===== src/rtl/iq_tx_pkg.sv =====
// Shared definitions for the transmit-side IQ path.
// Contents: default IQ sample width and the DAC strobe FSM state encoding.
package iq_tx_pkg;

  localparam int unsigned IQ_W_DEF = 8;

  typedef enum logic [1:0] {
    IDLE   = 2'd0,
    ASSERT = 2'd1,
    GAP    = 2'd2
  } strobe_state_e;

endpackage


===== src/rtl/sample_fifo.sv =====
// Small synchronous FIFO holding packed {I,Q} samples.
// Ports:
//   clk, resetn    - clock, asynchronous active-low reset (empties the FIFO)
//   i_push, i_data - write request and data; ignored while full
//   i_pop          - read request; ignored while empty
//   o_head         - entry at the read pointer (valid when not empty)
//   o_count        - registered occupancy 0..DEPTH
//   o_full/o_empty - occupancy flags derived from o_count
module sample_fifo #(
  parameter int W     = 16,
  parameter int DEPTH = 4
) (
  input  logic                       clk,
  input  logic                       resetn,
  input  logic                       i_push,
  input  logic [W-1:0]               i_data,
  input  logic                       i_pop,
  output logic [W-1:0]               o_head,
  output logic [$clog2(DEPTH+1)-1:0] o_count,
  output logic                       o_full,
  output logic                       o_empty
);

  localparam int PTR_W = $clog2(DEPTH);
  localparam int CNT_W = $clog2(DEPTH+1);

  logic [W-1:0]     r_mem [DEPTH];
  logic [PTR_W-1:0] r_wr_ptr;
  logic [PTR_W-1:0] r_rd_ptr;
  logic [CNT_W-1:0] r_count;
  logic             w_push_ok;
  logic             w_pop_ok;

  assign o_full    = (r_count == CNT_W'(DEPTH));
  assign o_empty   = (r_count == CNT_W'(0));
  assign w_push_ok = i_push && !o_full;
  assign w_pop_ok  = i_pop && !o_empty;
  assign o_head    = r_mem[r_rd_ptr];
  assign o_count   = r_count;

  // Pointer and occupancy tracking; DEPTH is a power of two so pointers wrap naturally.
  always_ff @(posedge clk or negedge resetn) begin
    if (!resetn) begin
      r_wr_ptr <= '0;
      r_rd_ptr <= '0;
      r_count  <= '0;
    end else begin
      if (w_push_ok) begin
        r_wr_ptr <= r_wr_ptr + PTR_W'(1);
      end
      if (w_pop_ok) begin
        r_rd_ptr <= r_rd_ptr + PTR_W'(1);
      end
      case ({w_push_ok, w_pop_ok})
        2'b10:   r_count <= r_count + CNT_W'(1);
        2'b01:   r_count <= r_count - CNT_W'(1);
        default: r_count <= r_count;
      endcase
    end
  end

  // Sample storage; contents are meaningless once the pointers are reset.
  always_ff @(posedge clk) begin
    if (w_push_ok) begin
      r_mem[r_wr_ptr] <= i_data;
    end
  end

endmodule


===== src/rtl/dac_sample_strobe.sv =====
// Buffers single-cycle modulator I/Q pulses and presents each sample to the
// DAC with a level strobe: DAC_rdy high for HIGH_CYC clocks, then low for at
// least LOW_CYC clocks before the next sample.
// Ports:
//   clk, resetn            - clock, asynchronous active-low reset
//   mod_valid/mod_i/mod_q  - modulator sample pulse and data
//   mod_ready              - FIFO not full (from registered occupancy)
//   dac_i/dac_q            - sample held for the DAC, changes only on a pop
//   DAC_rdy                - level strobe, data stable while high
//   overflow / ovf_clr     - sticky drop flag and its synchronous clear
module dac_sample_strobe
  import iq_tx_pkg::*;
#(
  parameter int IQ_W     = IQ_W_DEF,
  parameter int DEPTH    = 4,
  parameter int HIGH_CYC = 4,
  parameter int LOW_CYC  = 4
) (
  input  logic            clk,
  input  logic            resetn,
  input  logic            mod_valid,
  input  logic [IQ_W-1:0] mod_i,
  input  logic [IQ_W-1:0] mod_q,
  output logic            mod_ready,
  output logic [IQ_W-1:0] dac_i,
  output logic [IQ_W-1:0] dac_q,
  output logic            DAC_rdy,
  output logic            overflow,
  input  logic            ovf_clr
);

  localparam int CNT_W   = $clog2(DEPTH+1);
  localparam int TMR_MAX = (HIGH_CYC > LOW_CYC) ? HIGH_CYC : LOW_CYC;
  localparam int TMR_W   = $clog2(TMR_MAX+1);

  strobe_state_e       r_state;
  strobe_state_e       w_next;
  logic [TMR_W-1:0]    r_hold_cnt;
  logic [TMR_W-1:0]    r_gap_cnt;
  logic [TMR_W-1:0]    w_hold_nxt;
  logic [TMR_W-1:0]    w_gap_nxt;
  logic                w_pop;
  logic [2*IQ_W-1:0]   w_head;
  logic [CNT_W-1:0]    w_count;
  logic                w_full;
  logic                w_empty;
  logic [IQ_W-1:0]     r_dac_i;
  logic [IQ_W-1:0]     r_dac_q;
  logic                r_dac_rdy;
  logic                r_overflow;

  sample_fifo #(
    .W     (2*IQ_W),
    .DEPTH (DEPTH)
  ) u_fifo (
    .clk     (clk),
    .resetn  (resetn),
    .i_push  (mod_valid),
    .i_data  ({mod_i, mod_q}),
    .i_pop   (w_pop),
    .o_head  (w_head),
    .o_count (w_count),
    .o_full  (w_full),
    .o_empty (w_empty)
  );

  assign mod_ready = (w_count < CNT_W'(DEPTH));
  assign dac_i     = r_dac_i;
  assign dac_q     = r_dac_q;
  assign DAC_rdy   = r_dac_rdy;
  assign overflow  = r_overflow;

  // Next-state, pop and counter logic; pops only look at registered occupancy.
  always_comb begin
    w_next     = r_state;
    w_pop      = 1'b0;
    w_hold_nxt = r_hold_cnt;
    w_gap_nxt  = r_gap_cnt;
    case (r_state)
      IDLE: begin
        if (!w_empty) begin
          w_pop      = 1'b1;
          w_next     = ASSERT;
          w_hold_nxt = '0;
        end else begin
          w_next = IDLE;
        end
      end
      ASSERT: begin
        if (r_hold_cnt == TMR_W'(HIGH_CYC-1)) begin
          w_next     = GAP;
          w_hold_nxt = '0;
          w_gap_nxt  = '0;
        end else begin
          w_hold_nxt = r_hold_cnt + TMR_W'(1);
        end
      end
      GAP: begin
        if (r_gap_cnt == TMR_W'(LOW_CYC-1)) begin
          w_gap_nxt = '0;
          if (!w_empty) begin
            // Back-to-back: skip IDLE so the period is exactly HIGH_CYC+LOW_CYC.
            w_pop      = 1'b1;
            w_next     = ASSERT;
            w_hold_nxt = '0;
          end else begin
            w_next = IDLE;
          end
        end else begin
          w_gap_nxt = r_gap_cnt + TMR_W'(1);
        end
      end
      default: begin
        w_next     = IDLE;
        w_hold_nxt = '0;
        w_gap_nxt  = '0;
      end
    endcase
  end

  // State, counters and registered strobe.
  always_ff @(posedge clk or negedge resetn) begin
    if (!resetn) begin
      r_state    <= IDLE;
      r_hold_cnt <= '0;
      r_gap_cnt  <= '0;
      r_dac_rdy  <= 1'b0;
    end else begin
      r_state    <= w_next;
      r_hold_cnt <= w_hold_nxt;
      r_gap_cnt  <= w_gap_nxt;
      r_dac_rdy  <= (w_next == ASSERT);
    end
  end

  // DAC data registers load only on a pop, so they never move while DAC_rdy is high.
  always_ff @(posedge clk or negedge resetn) begin
    if (!resetn) begin
      r_dac_i <= '0;
      r_dac_q <= '0;
    end else if (w_pop) begin
      r_dac_i <= w_head[2*IQ_W-1:IQ_W];
      r_dac_q <= w_head[IQ_W-1:0];
    end else begin
      r_dac_i <= r_dac_i;
      r_dac_q <= r_dac_q;
    end
  end

  // Sticky overflow; the full test uses registered occupancy and set beats clear.
  always_ff @(posedge clk or negedge resetn) begin
    if (!resetn) begin
      r_overflow <= 1'b0;
    end else if (mod_valid && w_full) begin
      r_overflow <= 1'b1;
    end else if (ovf_clr) begin
      r_overflow <= 1'b0;
    end else begin
      r_overflow <= r_overflow;
    end
  end

endmodule


===== config.mk =====
export PLATFORM = ihp-sg13g2
export DESIGN_NAME = dac_sample_strobe
export DESIGN_NICKNAME = d
export VERILOG_FILES = /design/src/rtl/iq_tx_pkg.sv /design/src/rtl/sample_fifo.sv /design/src/rtl/dac_sample_strobe.sv
export SDC_FILE = /design/constraint.sdc
export NUM_CORES = 1
export LEC_CHECK = 0
export ABC_AREA = 1
export BUFFER_PORTS_ARGS = -buffer_cell sg13g2_buf_2
export CORE_ASPECT_RATIO = 0.7
export CORE_UTILIZATION = 53
export CTS_BUF_LIST = sg13g2_buf_4 sg13g2_buf_8 sg13g2_buf_16
export CTS_CLUSTER_DIAMETER = 40
export CTS_CLUSTER_SIZE = 7
export DETAILED_ROUTE_END_ITERATION = 7
export PLACE_DENSITY = 0.76
export SYNTH_ARGS = -nofsm -noshare
export SYNTH_HDL_FRONTEND = slang
export SYNTH_SLANG_ARGS = --single-unit

===== constraint.sdc =====
create_clock -name clk -period 0.8 [get_ports clk]
set_input_delay 0.04 -clock clk [delete_from_list [all_inputs] [get_ports clk]]
set_output_delay 0.04 -clock clk [all_outputs]
set_load 0.01 [all_outputs]

==> metrics.md, run 1 <==
| Metric | Value |
|---|---|
| Htree depth | `4` |
| Die Ht | `138 um` |
| Power Density | `slightly above 2000 mW/mm2` |
| Share of layout cells above drive strength 1 | `29.6%` |
| Post-route cell area | `0.0115 mm2` |
| Worst path max stage delay | `210 ps` |
| Port buffer count | `38` |
| Row count | `26` |
| Final setup viols | `90` |
| Mean post-synth cell area | `roughly 18 um2` |
| Total Power | `roughly 23 mW` |
| Largest net degree at the start of global routing | `17` |
| CTS Buf Count | `17` |
| Required @ worst endpoint | `~970 ps` |
| NumNets Final | `673` |
| DR vias | `~3800` |
| RSZ-0062 raised after global routing | `true` |
| Vias per cell | `~5.7` |
| Total wire length | `roughly 16000 um` |
| Max frequency | `about 0.89 GHz` |
| Yosys top cell by area | `dfrbpq_1` |
| Mapped Area | `just over 0.008 mm2` |
| Die ar. | `roughly 0.025 mm2` |
| Clk sink count | `between 90 and 100` |
| Placer congestion estimate | `between 0.4 and 0.5` |
| WS Path Type | `flop to flop` |
| Clock root buffer | `buf_8` |
| Final hold vios | `0` |
| Slowest-stage cell, CP | `dfrbpq_2` |
| Slew margin rel. | `about nine tenths` |
| Final HPWL DP | `10300 um` |
| Seq/Total Area, Yosys | `between 50% and 60%` |
| Final slew viol count | `0` |
| Post-synth top cells | `117 x o21ai_1, 96 x dfrbpq_1, 71 x nand2_1` |
| CORE AREA | `0.0144 mm2` |
| Vias in the first global route | `between 3000 and 4000` |
| LEAKAGE | `306 nW` |
| Most numerous cell in the Yosys netlist | `o21ai_1` |
| Reg clk slew, reported paths | `30 ps` |
| # Taps | `0` |
| Total GRT Usage | `under 10%` |
| Max FO, Critical Path | `7` |
| Ant. Diodes | `0` |
| Max-fanout violation count | `1` |
| Placed cell areas | `0.00950 mm2` |
| Cells after Synth | `455` |
| Warnings from Yosys | `1` |
| Place WS | `-180 ps` |
| Starting Density | `a little under three fifths` |
| Total grt overflow | `0` |
| CP startpoint kind | `flop` |
| Clk Latency, worst-skew pair | `300 ps` |
| Register bit total from synthesis | `between 90 and 100` |
| Wire per inst | `~25 um` |
| Clk_skew | `just under 8 ps` |
| Status | `complete, but fails checks` |
| Final setup margin | `-320 ps` |
| Total I/O pin count | `39` |
| Hold_ws | `10.1 ps` |
| Final Cycle Share | `140%` |
| CTS tree | `built` |
| Max_cap viols | `0` |
| Routed Antenna Nets | `0` |
| Synth top area share | `about three fifths` |
| Netlist cell types | `27` |
| Final min period | `~1100 ps` |
| Critical path arrival | `between 1000 and 1500 ps` |
| Worst-Margin Slew | `between 200 and 250 ps` |
| First-pass GRT wire length | `23700 um` |
| Maximum vdd drop | `roughly 31000 uV` |
| 1st-iter DRT viols | `a little under 300` |
| Initial antenna violation count | `0` |
| FF-to-FF setup slack | `-320 ps` |
| Critical-path cell list | `buf_1, nor3_2, inv_1, nand3_1, buf_8, nor2_2, nand2b_1, xor2_1` |
| Hold Path Class | `input pin to flop` |
| P&R area growth vs syn | `42.7%` |
| Die width | `182 um` |
| Dominant cells by area after synthesis | `dfrbpq_1 58%, o21ai_1 13%, nand2_1 6.4%` |
| CTS Buffer Depth | `2` |
| DRC | `0` |
| DRT Pass-1 Iters | `4` |
| Ys flop type | `dfrbpq_1` |
| Critical path capture point type | `flop` |
| Failing checks | `max-fanout violations, negative setup slack` |
[per-layer routing]
layer,routed length [um],GRT usage [%]
Metal2,9250,21.7
Metal4,960,0.321
Metal3,6120,11.6
Metal5,0,0
[state kept, by name (all words and copies together), names as in the netlist]
| register | flops |
|---|---|
| u_fifo.r_rd_ptr | 2 |
| u_fifo.r_wr_ptr | 2 |
| dac_q | 8 |
| r_state | 2 |
| dac_i | 8 |
| overflow | 1 |
| r_gap_cnt | 3 |
| u_fifo.r_mem | 64 |
| u_fifo.o_count | 3 |
| r_hold_cnt | 3 |
[power breakdown]
group	switching (mW)	internal, mW
logic	3.68	4.30
clock network	1.50	3.05
registers	0.957	9.63
[what timing repair did]
| action | CTS | global route |
|---|---|---|
| hold endpoints to repair | 51 | 0 |
| setup buffers | 8 | 9 |
| endpoints found under the setup margin | 91 | 93 |
| hold buffers | 18 | 0 |
| pin swaps | 9 | 16 |
| gates resized for setup | 49 | 34 |
[area by class of cell]
type,count,area [um2]
Clock inverter,15,81.6
Timing Repair Buffer,145,2400
Multi-Input combinational cell,278,2790
Tie cell,64,464
Fill cell,506,2940
Sequential cell,96,4710
Inverter,51,298
Clock buffer,17,749
[cells in the final DEF, fill, tap and decap left out]
| cell type | n |
|---|---|
| buf_4 | 5 |
| nor3_2 | 2 |
| mux2_2 | 8 |
| buf_1 | 32 |
| mux2_1 | 8 |
| dfrbpq_2 | 5 |
| buf_16 | 32 |
| a21o_1 | 1 |
| a21oi_1 | 21 |
| inv_1 | 61 |
| buf_2 | 46 |
| dfrbpq_1 | 91 |
| nand2_2 | 56 |
| tiehi | 64 |
| nand2b_1 | 2 |
| xnor2_1 | 4 |
| o21ai_1 | 117 |
| nor2_2 | 6 |
| nand4_1 | 1 |
| nor2_1 | 23 |
| nand3_1 | 7 |
| a21oi_2 | 3 |
| xor2_1 | 1 |
| dlygate4sd3_1 | 18 |
| inv_4 | 3 |
| inv_2 | 2 |
| nor2b_1 | 1 |
| buf_8 | 29 |
| nand2_1 | 17 |
[through the flow]
step / utilization, % / std cells / setup TNS, ps
3_5_place_dp: 65.8 / 604 / -11000
5_1_grt: 79.6 / 666 / -25390
3_3_place_gp: 65.8 / 604 / -7440
6_report: 79.6 / 666 / -20410
4_1_cts: 76.9 / 662 / -12300
2_1_floorplan: - / 518 / -5230
[worst paths after layout]
path | from | depth (start not counted) | to
setup / recovery | u_fifo.o_count[0]$_DFFE_PN0P_ | 8 | u_fifo.o_count[0]$_DFFE_PN0P_
hold / removal | mod_i[4] | 3 | u_fifo.r_mem[3][12]$_DFFE_PP_
setup reg to reg | u_fifo.o_count[0]$_DFFE_PN0P_ | 8 | u_fifo.o_count[0]$_DFFE_PN0P_
hold reg to reg | u_fifo.r_mem[0][10]$_DFFE_PP_ | 2 | u_fifo.r_mem[0][10]$_DFFE_PP_
max in group asynchronous | resetn | 3 | overflow$_DFFE_PN0P_
min in group asynchronous | resetn | 2 | u_fifo.r_wr_ptr[0]$_DFFE_PN0P_
[critical path, delay by kind of cell (launching register included)]
kind | cells | cell delay (ps)
AND/OR/NAND/NOR | 4 | 370
buffers and inverters | 3 | 290
flip-flops | 1 | 210
XOR/XNOR | 1 | 110
[logic make-up after synthesis]
logic type                after synthesis  share of synthesized area [%]
AOI/OAI and AO/OA                     142                           16.0
DFF                                    96                           58.4
muxes                                  16                           3.78
other                                   1                         0.0901
buffers and inverters                  80                           9.84
and+or+nand+nor                       115                           10.9
xor gates and xnor gates                5                          0.901
No activity file was read; power rests on OpenSTA's default activity.
==> inputs of run 2 (changes only) <==
--- a/config.mk
+++ b/config.mk
@@ -6,14 +6,14 @@
 export NUM_CORES = 1
 export LEC_CHECK = 0
 export ABC_AREA = 1
-export BUFFER_PORTS_ARGS = -buffer_cell sg13g2_buf_2
 export CORE_ASPECT_RATIO = 0.7
-export CORE_UTILIZATION = 53
+export CORE_UTILIZATION = 55
 export CTS_BUF_LIST = sg13g2_buf_4 sg13g2_buf_8 sg13g2_buf_16
 export CTS_CLUSTER_DIAMETER = 40
 export CTS_CLUSTER_SIZE = 7
 export DETAILED_ROUTE_END_ITERATION = 7
-export PLACE_DENSITY = 0.76
+export DONT_BUFFER_PORTS = 1
+export PLACE_DENSITY = 0.75
 export SYNTH_ARGS = -nofsm -noshare
 export SYNTH_HDL_FRONTEND = slang
 export SYNTH_SLANG_ARGS = --single-unit
==> metrics.md, run 2 (synthesized netlist as in run 1, its figures left out) <==
| Metric | Value |
|---|---|
| Status | `complete, but fails checks` |
| Failing checks | `negative hold slack, max-fanout violations, negative setup slack` |
| Die Ht | `136 um (-1.4%)` |
| Final hold vios | `4 (+4)` |
| Most frequent cells in the layout | `117 x o21ai_1, 90 x dfrbpq_1, 64 x tiehi` |
| Area of the multi-input gates | `0.00280 mm2 (+0.46%)` |
| CTS tree | `built` |
| CTS Buffer Depth | `2 (unchanged)` |
| Vias per cell | `6.19 (+8.9%)` |
| Total negative slack | `-18600 ps (+1800 ps)` |
| Required @ worst endpoint | `970 ps (about the same)` |
| Hold Path Class | `input pin to flop` |
| Max_cap viols | `0 (unchanged)` |
| Total wire length | `18600 um (+14%)` |
| Total Power | `23.7 mW (+2.4%)` |
| Placer congestion estimate | `0.456 (-2.5%)` |
| Routed Antenna Nets | `0 (unchanged)` |
| Share of layout cells above drive strength 1 | `26.6% (-3.0 points)` |
| Filler Cell Count | `456 (-9.9%)` |
| Reg clk slew, reported paths | `30 ps (about the same)` |
| # Taps | `0 (unchanged)` |
| Crit-path most repeated cell | `nand3_1` |
| Wire per inst | `29.3 um (+20%)` |
| Final min period | `1150 ps (+34.7 ps)` |
| Reg area | `0.00471 mm2 (about the same)` |
| Clk Latency, worst-skew pair | `310 ps (about the same)` |
| DRT Pass-1 Iters | `5 (+1)` |
| Bufs and invs on worst path | `1 (-2)` |
| P&R area growth vs syn | `40.3%` |
| Starting Density | `56.9% (+1.1 points)` |
| Slew margin rel. | `92.9% (+1.0 points)` |
| RSZ-0062 raised after global routing | `true` |
| Max frequency | `0.866 GHz (-3.0%)` |
| Max reg flops | `64 (unchanged)` |
| Critical-path cell list | `nand3_1, nand2_1, nand3_1, buf_8, nor2_2, nand2b_1, xor2_1` |
| Placed cells | `560 (-7.3%)` |
| Largest reg by FF count | `u_fifo.r_mem` |
| Final HPWL DP | `9950 um (-3.2%)` |
| Htree depth | `4 (unchanged)` |
| LEAKAGE | `306 nW (-0.13%)` |
| Final setup viols | `94 (+4.4%)` |
| Clk sink count | `96 (unchanged)` |
| Largest net degree at the start of global routing | `33 (+16)` |
| Total grt overflow | `0 (unchanged)` |
| Critical path arrival | `1320 ps (+30 ps)` |
| Worst path max stage delay | `200 ps (about the same)` |
| Row count | `26 (unchanged)` |
| Final Cycle Share | `144% (+4.3 points)` |
| Ant. Diodes | `0 (unchanged)` |
| Top Family by Delay on Critical Path | `simple AND/OR/NAND/NOR gates` |
| Total I/O pin count | `39 (unchanged)` |
| Final setup margin | `-354 ps (-34.7 ps)` |
| Vias in the first global route | `3677 (-0.11%)` |
| First-pass GRT wire length | `24700 um (+4.2%)` |
| Most common cell after layout, fill and taps aside | `o21ai_1` |
| CORE AREA | `0.0142 mm2 (-2.0%)` |
| Clock root buffer | `buf_8` |
| Max-fanout violation count | `2 (+1)` |
| WS Path Type | `flop to flop` |
| Power Density | `2090 mW/mm2 (+4.1%)` |
| Maximum vdd drop | `26600 uV (-15%)` |
| Fin cells | `636 (-4.5%)` |
| DRC | `0 (unchanged)` |
| CTS Buf Count | `17 (unchanged)` |
| Slowest-stage cell, CP | `dfrbpq_1` |
| Port buffer count | `0 (-100%)` |
| Post-route cell area | `0.0113 mm2 (-1.6%)` |
| 1st-iter DRT viols | `311 (+5.4%)` |
| Worst-Margin Slew | `177 ps (-25.3 ps)` |
| Critical path capture point type | `flop` |
| DR vias | `3936 (+4.0%)` |
| Max FO, Critical Path | `7 (unchanged)` |
| CP startpoint kind | `flop` |
| NumNets Final | `643 (-4.5%)` |
| Die width | `180 um (-1.5%)` |
| Initial antenna violation count | `0 (unchanged)` |
| Total GRT Usage | `9.11% (+1.0 points)` |
| Place WS | `-152 ps (+27.7 ps)` |
| Placed cell areas | `0.00928 mm2 (-2.3%)` |
| Die ar. | `0.0245 mm2 (-2.8%)` |
| Final slew viol count | `0 (unchanged)` |
| Clk_skew | `8.75 ps (+0.796 ps)` |
| Hold_ws | `-81.9 ps (-91.9 ps)` |
run 2: cell types whose count changed in the layout (fill, tap and decap cells not counted), sizes merged:
cell	delta
buf	-30
run 2: layout make-up:
| cell class | instances | share of cell area (%) |
|---|---|---|
| flip-flops and latches | 96 | 41.7 |
| inverters | 51 | 2.65 |
| tie cells | 64 | 4.11 |
| multi-input cells | 278 | 24.8 |
| clock inverters | 15 | 0.722 |
| clock buffers | 17 | 6.63 |
| repair buffers | 115 | 19.4 |
run 2: where the power goes:
| group | internal (mW) | total, mW | switching (mW) |
|---|---|---|---|
| sequential | 9.64 | 10.7 | 1.11 |
| clock | 3.05 | 4.64 | 1.59 |
| combinational | 4.35 | 8.28 | 3.93 |
| total | 17.0 | 23.7 | 6.63 |
run 2: worst reg2reg max path, stage by stage (launching register included):
cell and delay (ps):
dfrbpq_1 200, nand3_1 140, nand2_1 90, nand3_1 150, buf_8 140, nor2_2 60
nand2b_1 110, xor2_1 140
run 2: path summary, 6_finish.rpt:
path,start,to,slack (ps),cells past startpoint
max reg2reg,r_gap_cnt[1]$_DFFE_PN0P_,u_fifo.o_count[0]$_DFFE_PN0P_,-350,7
min,mod_i[2],u_fifo.r_mem[1][10]$_DFFE_PP_,-80,2
min reg2reg,u_fifo.r_mem[1][4]$_DFFE_PP_,u_fifo.r_mem[1][4]$_DFFE_PP_,290,2
min in group asynchronous,resetn,dac_q[5]$_DFFE_PN0P_,380,2
max in group asynchronous,resetn,dac_i[0]$_DFFE_PN0P_,380,2
max,r_gap_cnt[1]$_DFFE_PN0P_,u_fifo.o_count[0]$_DFFE_PN0P_,-350,7
run 2: timing repair:
item / 4_1_cts / 5_1_grt
setup buffers: 10 / 20
pin swaps: 8 / 8
hold buffers: 17 / 2
gates cloned: 0 / 0
setup endpoints to repair: 91 / 94
gates resized for setup: 38 / 35
endpoints found under the hold margin: 98 / 37
run 2: through the flow:
stage	hold slack (ps)	utilization, %
2_1_floorplan	137	-
3_3_place_gp	153	65.6
3_5_place_dp	154	65.6
4_1_cts	-168	76.8
5_1_grt	-81.2	79.9
6_report	-81.9	79.9
run 2: per-layer routing:
metal,track usage (%),wire (um),part of all wire (%)
Metal2,24.6,9950,53
Metal4,0.188,1670,9.0
Metal5,0,44,0.24
Metal3,13.0,6970,37
==> inputs of run 3 (changes only) <==
--- a/config.mk
+++ b/config.mk
@@ -5,7 +5,6 @@
 export SDC_FILE = /design/constraint.sdc
 export NUM_CORES = 1
 export LEC_CHECK = 0
-export ABC_AREA = 1
 export CORE_ASPECT_RATIO = 0.7
 export CORE_UTILIZATION = 55
 export CTS_BUF_LIST = sg13g2_buf_4 sg13g2_buf_8 sg13g2_buf_16
@@ -13,6 +12,7 @@
 export CTS_CLUSTER_SIZE = 7
 export DETAILED_ROUTE_END_ITERATION = 7
 export DONT_BUFFER_PORTS = 1
+export MAX_ROUTING_LAYER = Metal4
 export PLACE_DENSITY = 0.75
 export SYNTH_ARGS = -nofsm -noshare
 export SYNTH_HDL_FRONTEND = slang
==> metrics.md, run 3 <==
| Metric | Value |
|---|---|
| Vias per cell | `5.97 (-3.6%)` |
| Total negative slack | `-16190 ps (+2420 ps)` |
| P&R area growth vs syn | `26.0%` |
| Reg area | `0.00471 mm2 (about the same)` |
| Clk_skew | `8.61 ps (-0.145 ps)` |
| Worst-Margin Slew | `180 ps (+2.43 ps)` |
| Htree depth | `4 (unchanged)` |
| Failing checks | `max-fanout violations, negative setup slack` |
| Most common cell after layout, fill and taps aside | `dfrbpq_1` |
| Worst path max stage delay | `220 ps (+20 ps)` |
| Area of the multi-input gates | `0.00279 mm2 (-0.19%)` |
| Register bit total from synthesis | `96 (unchanged)` |
| Hold Path Class | `input pin to flop` |
| Placed cells | `371 (-34%)` |
| Final setup viols | `89 (-5.3%)` |
| Critical-path cell list | `nand3b_1, a221oi_1, buf_2, buf_8, mux2_1` |
| Starting Density | `56.1% (-0.76 points)` |
| CTS tree | `built` |
| Filler Cell Count | `546 (+20%)` |
| FF-to-FF setup slack | `-250 ps (+100 ps)` |
| Ant. Diodes | `0 (unchanged)` |
| Warnings from Yosys | `1 (unchanged)` |
| First-pass GRT wire length | `19000 um (-23%)` |
| Routed wl Metal3 | `5400 um (-23%)` |
| DRC | `0 (unchanged)` |
| Max-fanout violation count | `2 (unchanged)` |
| Final HPWL DP | `8220 um (-17%)` |
| 1st-iter DRT viols | `143 (-54%)` |
| Largest net degree at the start of global routing | `33 (unchanged)` |
| Vias in the first global route | `2829 (-23%)` |
| Slowest-stage cell, CP | `a221oi_1` |
| Yosys top cell by area | `dfrbpq_1` |
| Synth top area share | `60.0% (+1.6 points)` |
| Max_cap viols | `0 (unchanged)` |
| Max frequency | `0.948 GHz (+9.4%)` |
| Slew margin rel. | `92.8% (-0.097 points)` |
| DRT Pass-1 Iters | `4 (-1)` |
| Finished Core Util | `70.8% (-9.1 points)` |
| Required @ worst endpoint | `970 ps (about the same)` |
| Final min period | `1050 ps (-99.5 ps)` |
| Clock root buffer | `buf_8` |
| Wire per inst | `27.9 um (-4.6%)` |
| Most numerous cell in the Yosys netlist | `dfrbpq_1` |
| Maximum vdd drop | `39000 uV (+47%)` |
| Die width | `178 um (-1.1%)` |
| Total GRT Usage | `10.1% (+0.94 points)` |
| Row count | `26 (unchanged)` |
| Total wire length | `12000 um (-36%)` |
| Status | `complete, but fails checks` |
| Sw Ratio | `21.3% (-6.7 points)` |
| Final Cycle Share | `132% (-12 points)` |
| Switching power | `4.55 mW (-31%)` |
| Int Pwr | `16.8 mW (-1.5%)` |
| Post-synth top cells | `96 x dfrbpq_1, 75 x mux2_1, 16 x mux4_1` |
| Final setup margin | `-255 ps (+99.5 ps)` |
| Mean post-synth cell area | `27.7 um2 (+57%)` |
| Most frequent cells in the layout | `92 x dfrbpq_1, 75 x mux2_1, 64 x tiehi` |
| Placed cell areas | `0.00845 mm2 (-9.0%)` |
| Final slew viol count | `0 (unchanged)` |
| Routed length on Metal2 | `6590 um (-34%)` |
| Portion of total power attributed to the clock network | `21.1% (+1.5 points)` |
| Total grt overflow | `0 (unchanged)` |
| Placer congestion estimate | `0.579 (+27%)` |
| Total I/O pin count | `39 (unchanged)` |
| Post-route cell area | `0.00988 mm2 (-13%)` |
| Routed Antenna Nets | `0 (unchanged)` |
| Largest reg by FF count | `u_fifo.r_mem` |
| Die ar. | `0.0240 mm2 (-2.1%)` |
| Mapped Area | `0.00784 mm2 (-2.7%)` |
| CTS Buf Count | `17 (unchanged)` |
| LEAKAGE | `348 nW (+14%)` |
| Share of layout cells above drive strength 1 | `16.7% (-9.8 points)` |
| Netlist cell types | `31 (+15%)` |
| Ys flop type | `dfrbpq_1` |
| Metal4 wire len | `28 um (-98%)` |
| Power Density | `2160 mW/mm2 (+3.2%)` |
| Die Ht | `135 um (-0.99%)` |
| NumNets Final | `437 (-32%)` |
| Clk sink count | `96 (unchanged)` |
| CORE AREA | `0.0140 mm2 (-1.3%)` |
| Reg clk slew, reported paths | `30 ps (about the same)` |
| Place WS | `-222 ps (-69.9 ps)` |
| Share of total power in sequential cells | `50.7% (+5.3 points)` |
| Cells after Synth | `283 (-38%)` |
| CP startpoint kind | `flop` |
| Seq/Total Area, Yosys | `60.0% (+1.6 points)` |
| Max FO, Critical Path | `8 (+1)` |
| Logic pwr share | `28.2% (-6.8 points)` |
| Critical path arrival | `1230 ps (-90 ps)` |
| RSZ-0062 raised after global routing | `true` |
| DR vias | `2565 (-35%)` |
| Clk Latency, worst-skew pair | `300 ps (about the same)` |
| Dominant cells by area after synthesis | `dfrbpq_1 60%, mux2_1 17%, mux4_1 7.8%` |
| # Taps | `0 (unchanged)` |
| CTS Buffer Depth | `2 (unchanged)` |
| Max reg flops | `64 (unchanged)` |
| Final hold vios | `0 (-4)` |
| Port buffer count | `0 (unchanged)` |
| Fin cells | `430 (-32%)` |
| Critical path capture point type | `flop` |
| WS Path Type | `flop to flop` |
| Initial antenna violation count | `0 (unchanged)` |
[run 3: cell types whose count changed after synthesis, sizes merged, moves of 10 or more]
cell / delta
mux4: +16
mux2: +67
nand2: -62
inv: -45
nor2: -25
o21ai: -107
a21oi: -20
buf: -10
[run 3: area by class of cell]
type | count | area share, %
clock inverter | 15 | 0.826
clock buffer | 17 | 7.58
timing repair buffer | 71 | 10.6
tie | 64 | 4.70
multi-input combinational | 161 | 28.3
inverter | 6 | 0.404
sequential | 96 | 47.7
[run 3: per-layer routing]
layer	GRT usage (%)	vias to the layer above	part of all wire, %
Metal1	-	1345	-
Metal4	0	0	0.23
Metal5	-	-	0
Metal3	11.8	10	45
Metal2	17.8	1210	55
[run 3: worst paths after layout]
| kind | start | endpoint | cells past startpoint |
|---|---|---|---|
| worst max-delay path | r_gap_cnt[2]$_DFFE_PN0P_ | dac_i[6]$_DFFE_PN0P_ | 5 |
| worst min-delay path | mod_valid | u_fifo.r_wr_ptr[0]$_DFFE_PN0P_ | 4 |
| worst max register to register | r_gap_cnt[2]$_DFFE_PN0P_ | dac_i[6]$_DFFE_PN0P_ | 5 |
| worst min register to register | r_gap_cnt[2]$_DFFE_PN0P_ | r_gap_cnt[2]$_DFFE_PN0P_ | 1 |
| max in group asynchronous | resetn | dac_i[5]$_DFFE_PN0P_ | 2 |
| min in group asynchronous | resetn | overflow$_DFFE_PN0P_ | 2 |
[run 3: through the flow]
step	hold slack [ps]	total power, mW
after CTS	-146	21.2
after global routing	20.8	22.3
final	19.1	21.3
after detailed placement	143	16.3
after floorplan	121	15.2
after global placement	144	16.1
[run 3: critical path, delay by kind of cell, from the launching register on]
family                 cells  cell delay (ps)
DFF                        1              170
buffers and inverters      2              270
AOI/OAI and AO/OA          1              220
and+or+nand+nor            1              120
muxes                      1              150
[run 3: power by group through the flow]
stage / Clock [mW] / Combinational (mW) / Sequential [mW]
after detailed placement: 0 / 5.40 / 10.9
final: 4.51 / 6.01 / 10.8
after global routing: 4.77 / 6.45 / 11.1
after global placement: 0 / 5.26 / 10.9
after floorplan: 0 / 4.65 / 10.5
after CTS: 4.57 / 5.78 / 10.9
[run 3: repair_timing]
| item | CTS | global route |
|---|---|---|
| pin swaps | 5 | 8 |
| resized for setup | 19 | 15 |
| endpoints found under the hold margin | 100 | 32 |
| setup endpoints to repair | 93 | 95 |
| hold buffers | 18 | 2 |
| setup buffers | 3 | 4 |
[run 3: logic make-up (layout without fill, tap and decap cells)]
logic type	Yosys count	after routing	synth area share [%]
AO/OA/AOI/OAI	20	20	2.78
XOR/XNOR	7	7	1.30
buffers and inverters	25	109	4.56
flip-flops	96	96	60.0
multiplexers	99	99	27.2
other	1	64	0.0926
AND/OR/NAND/NOR	35	35	4.12
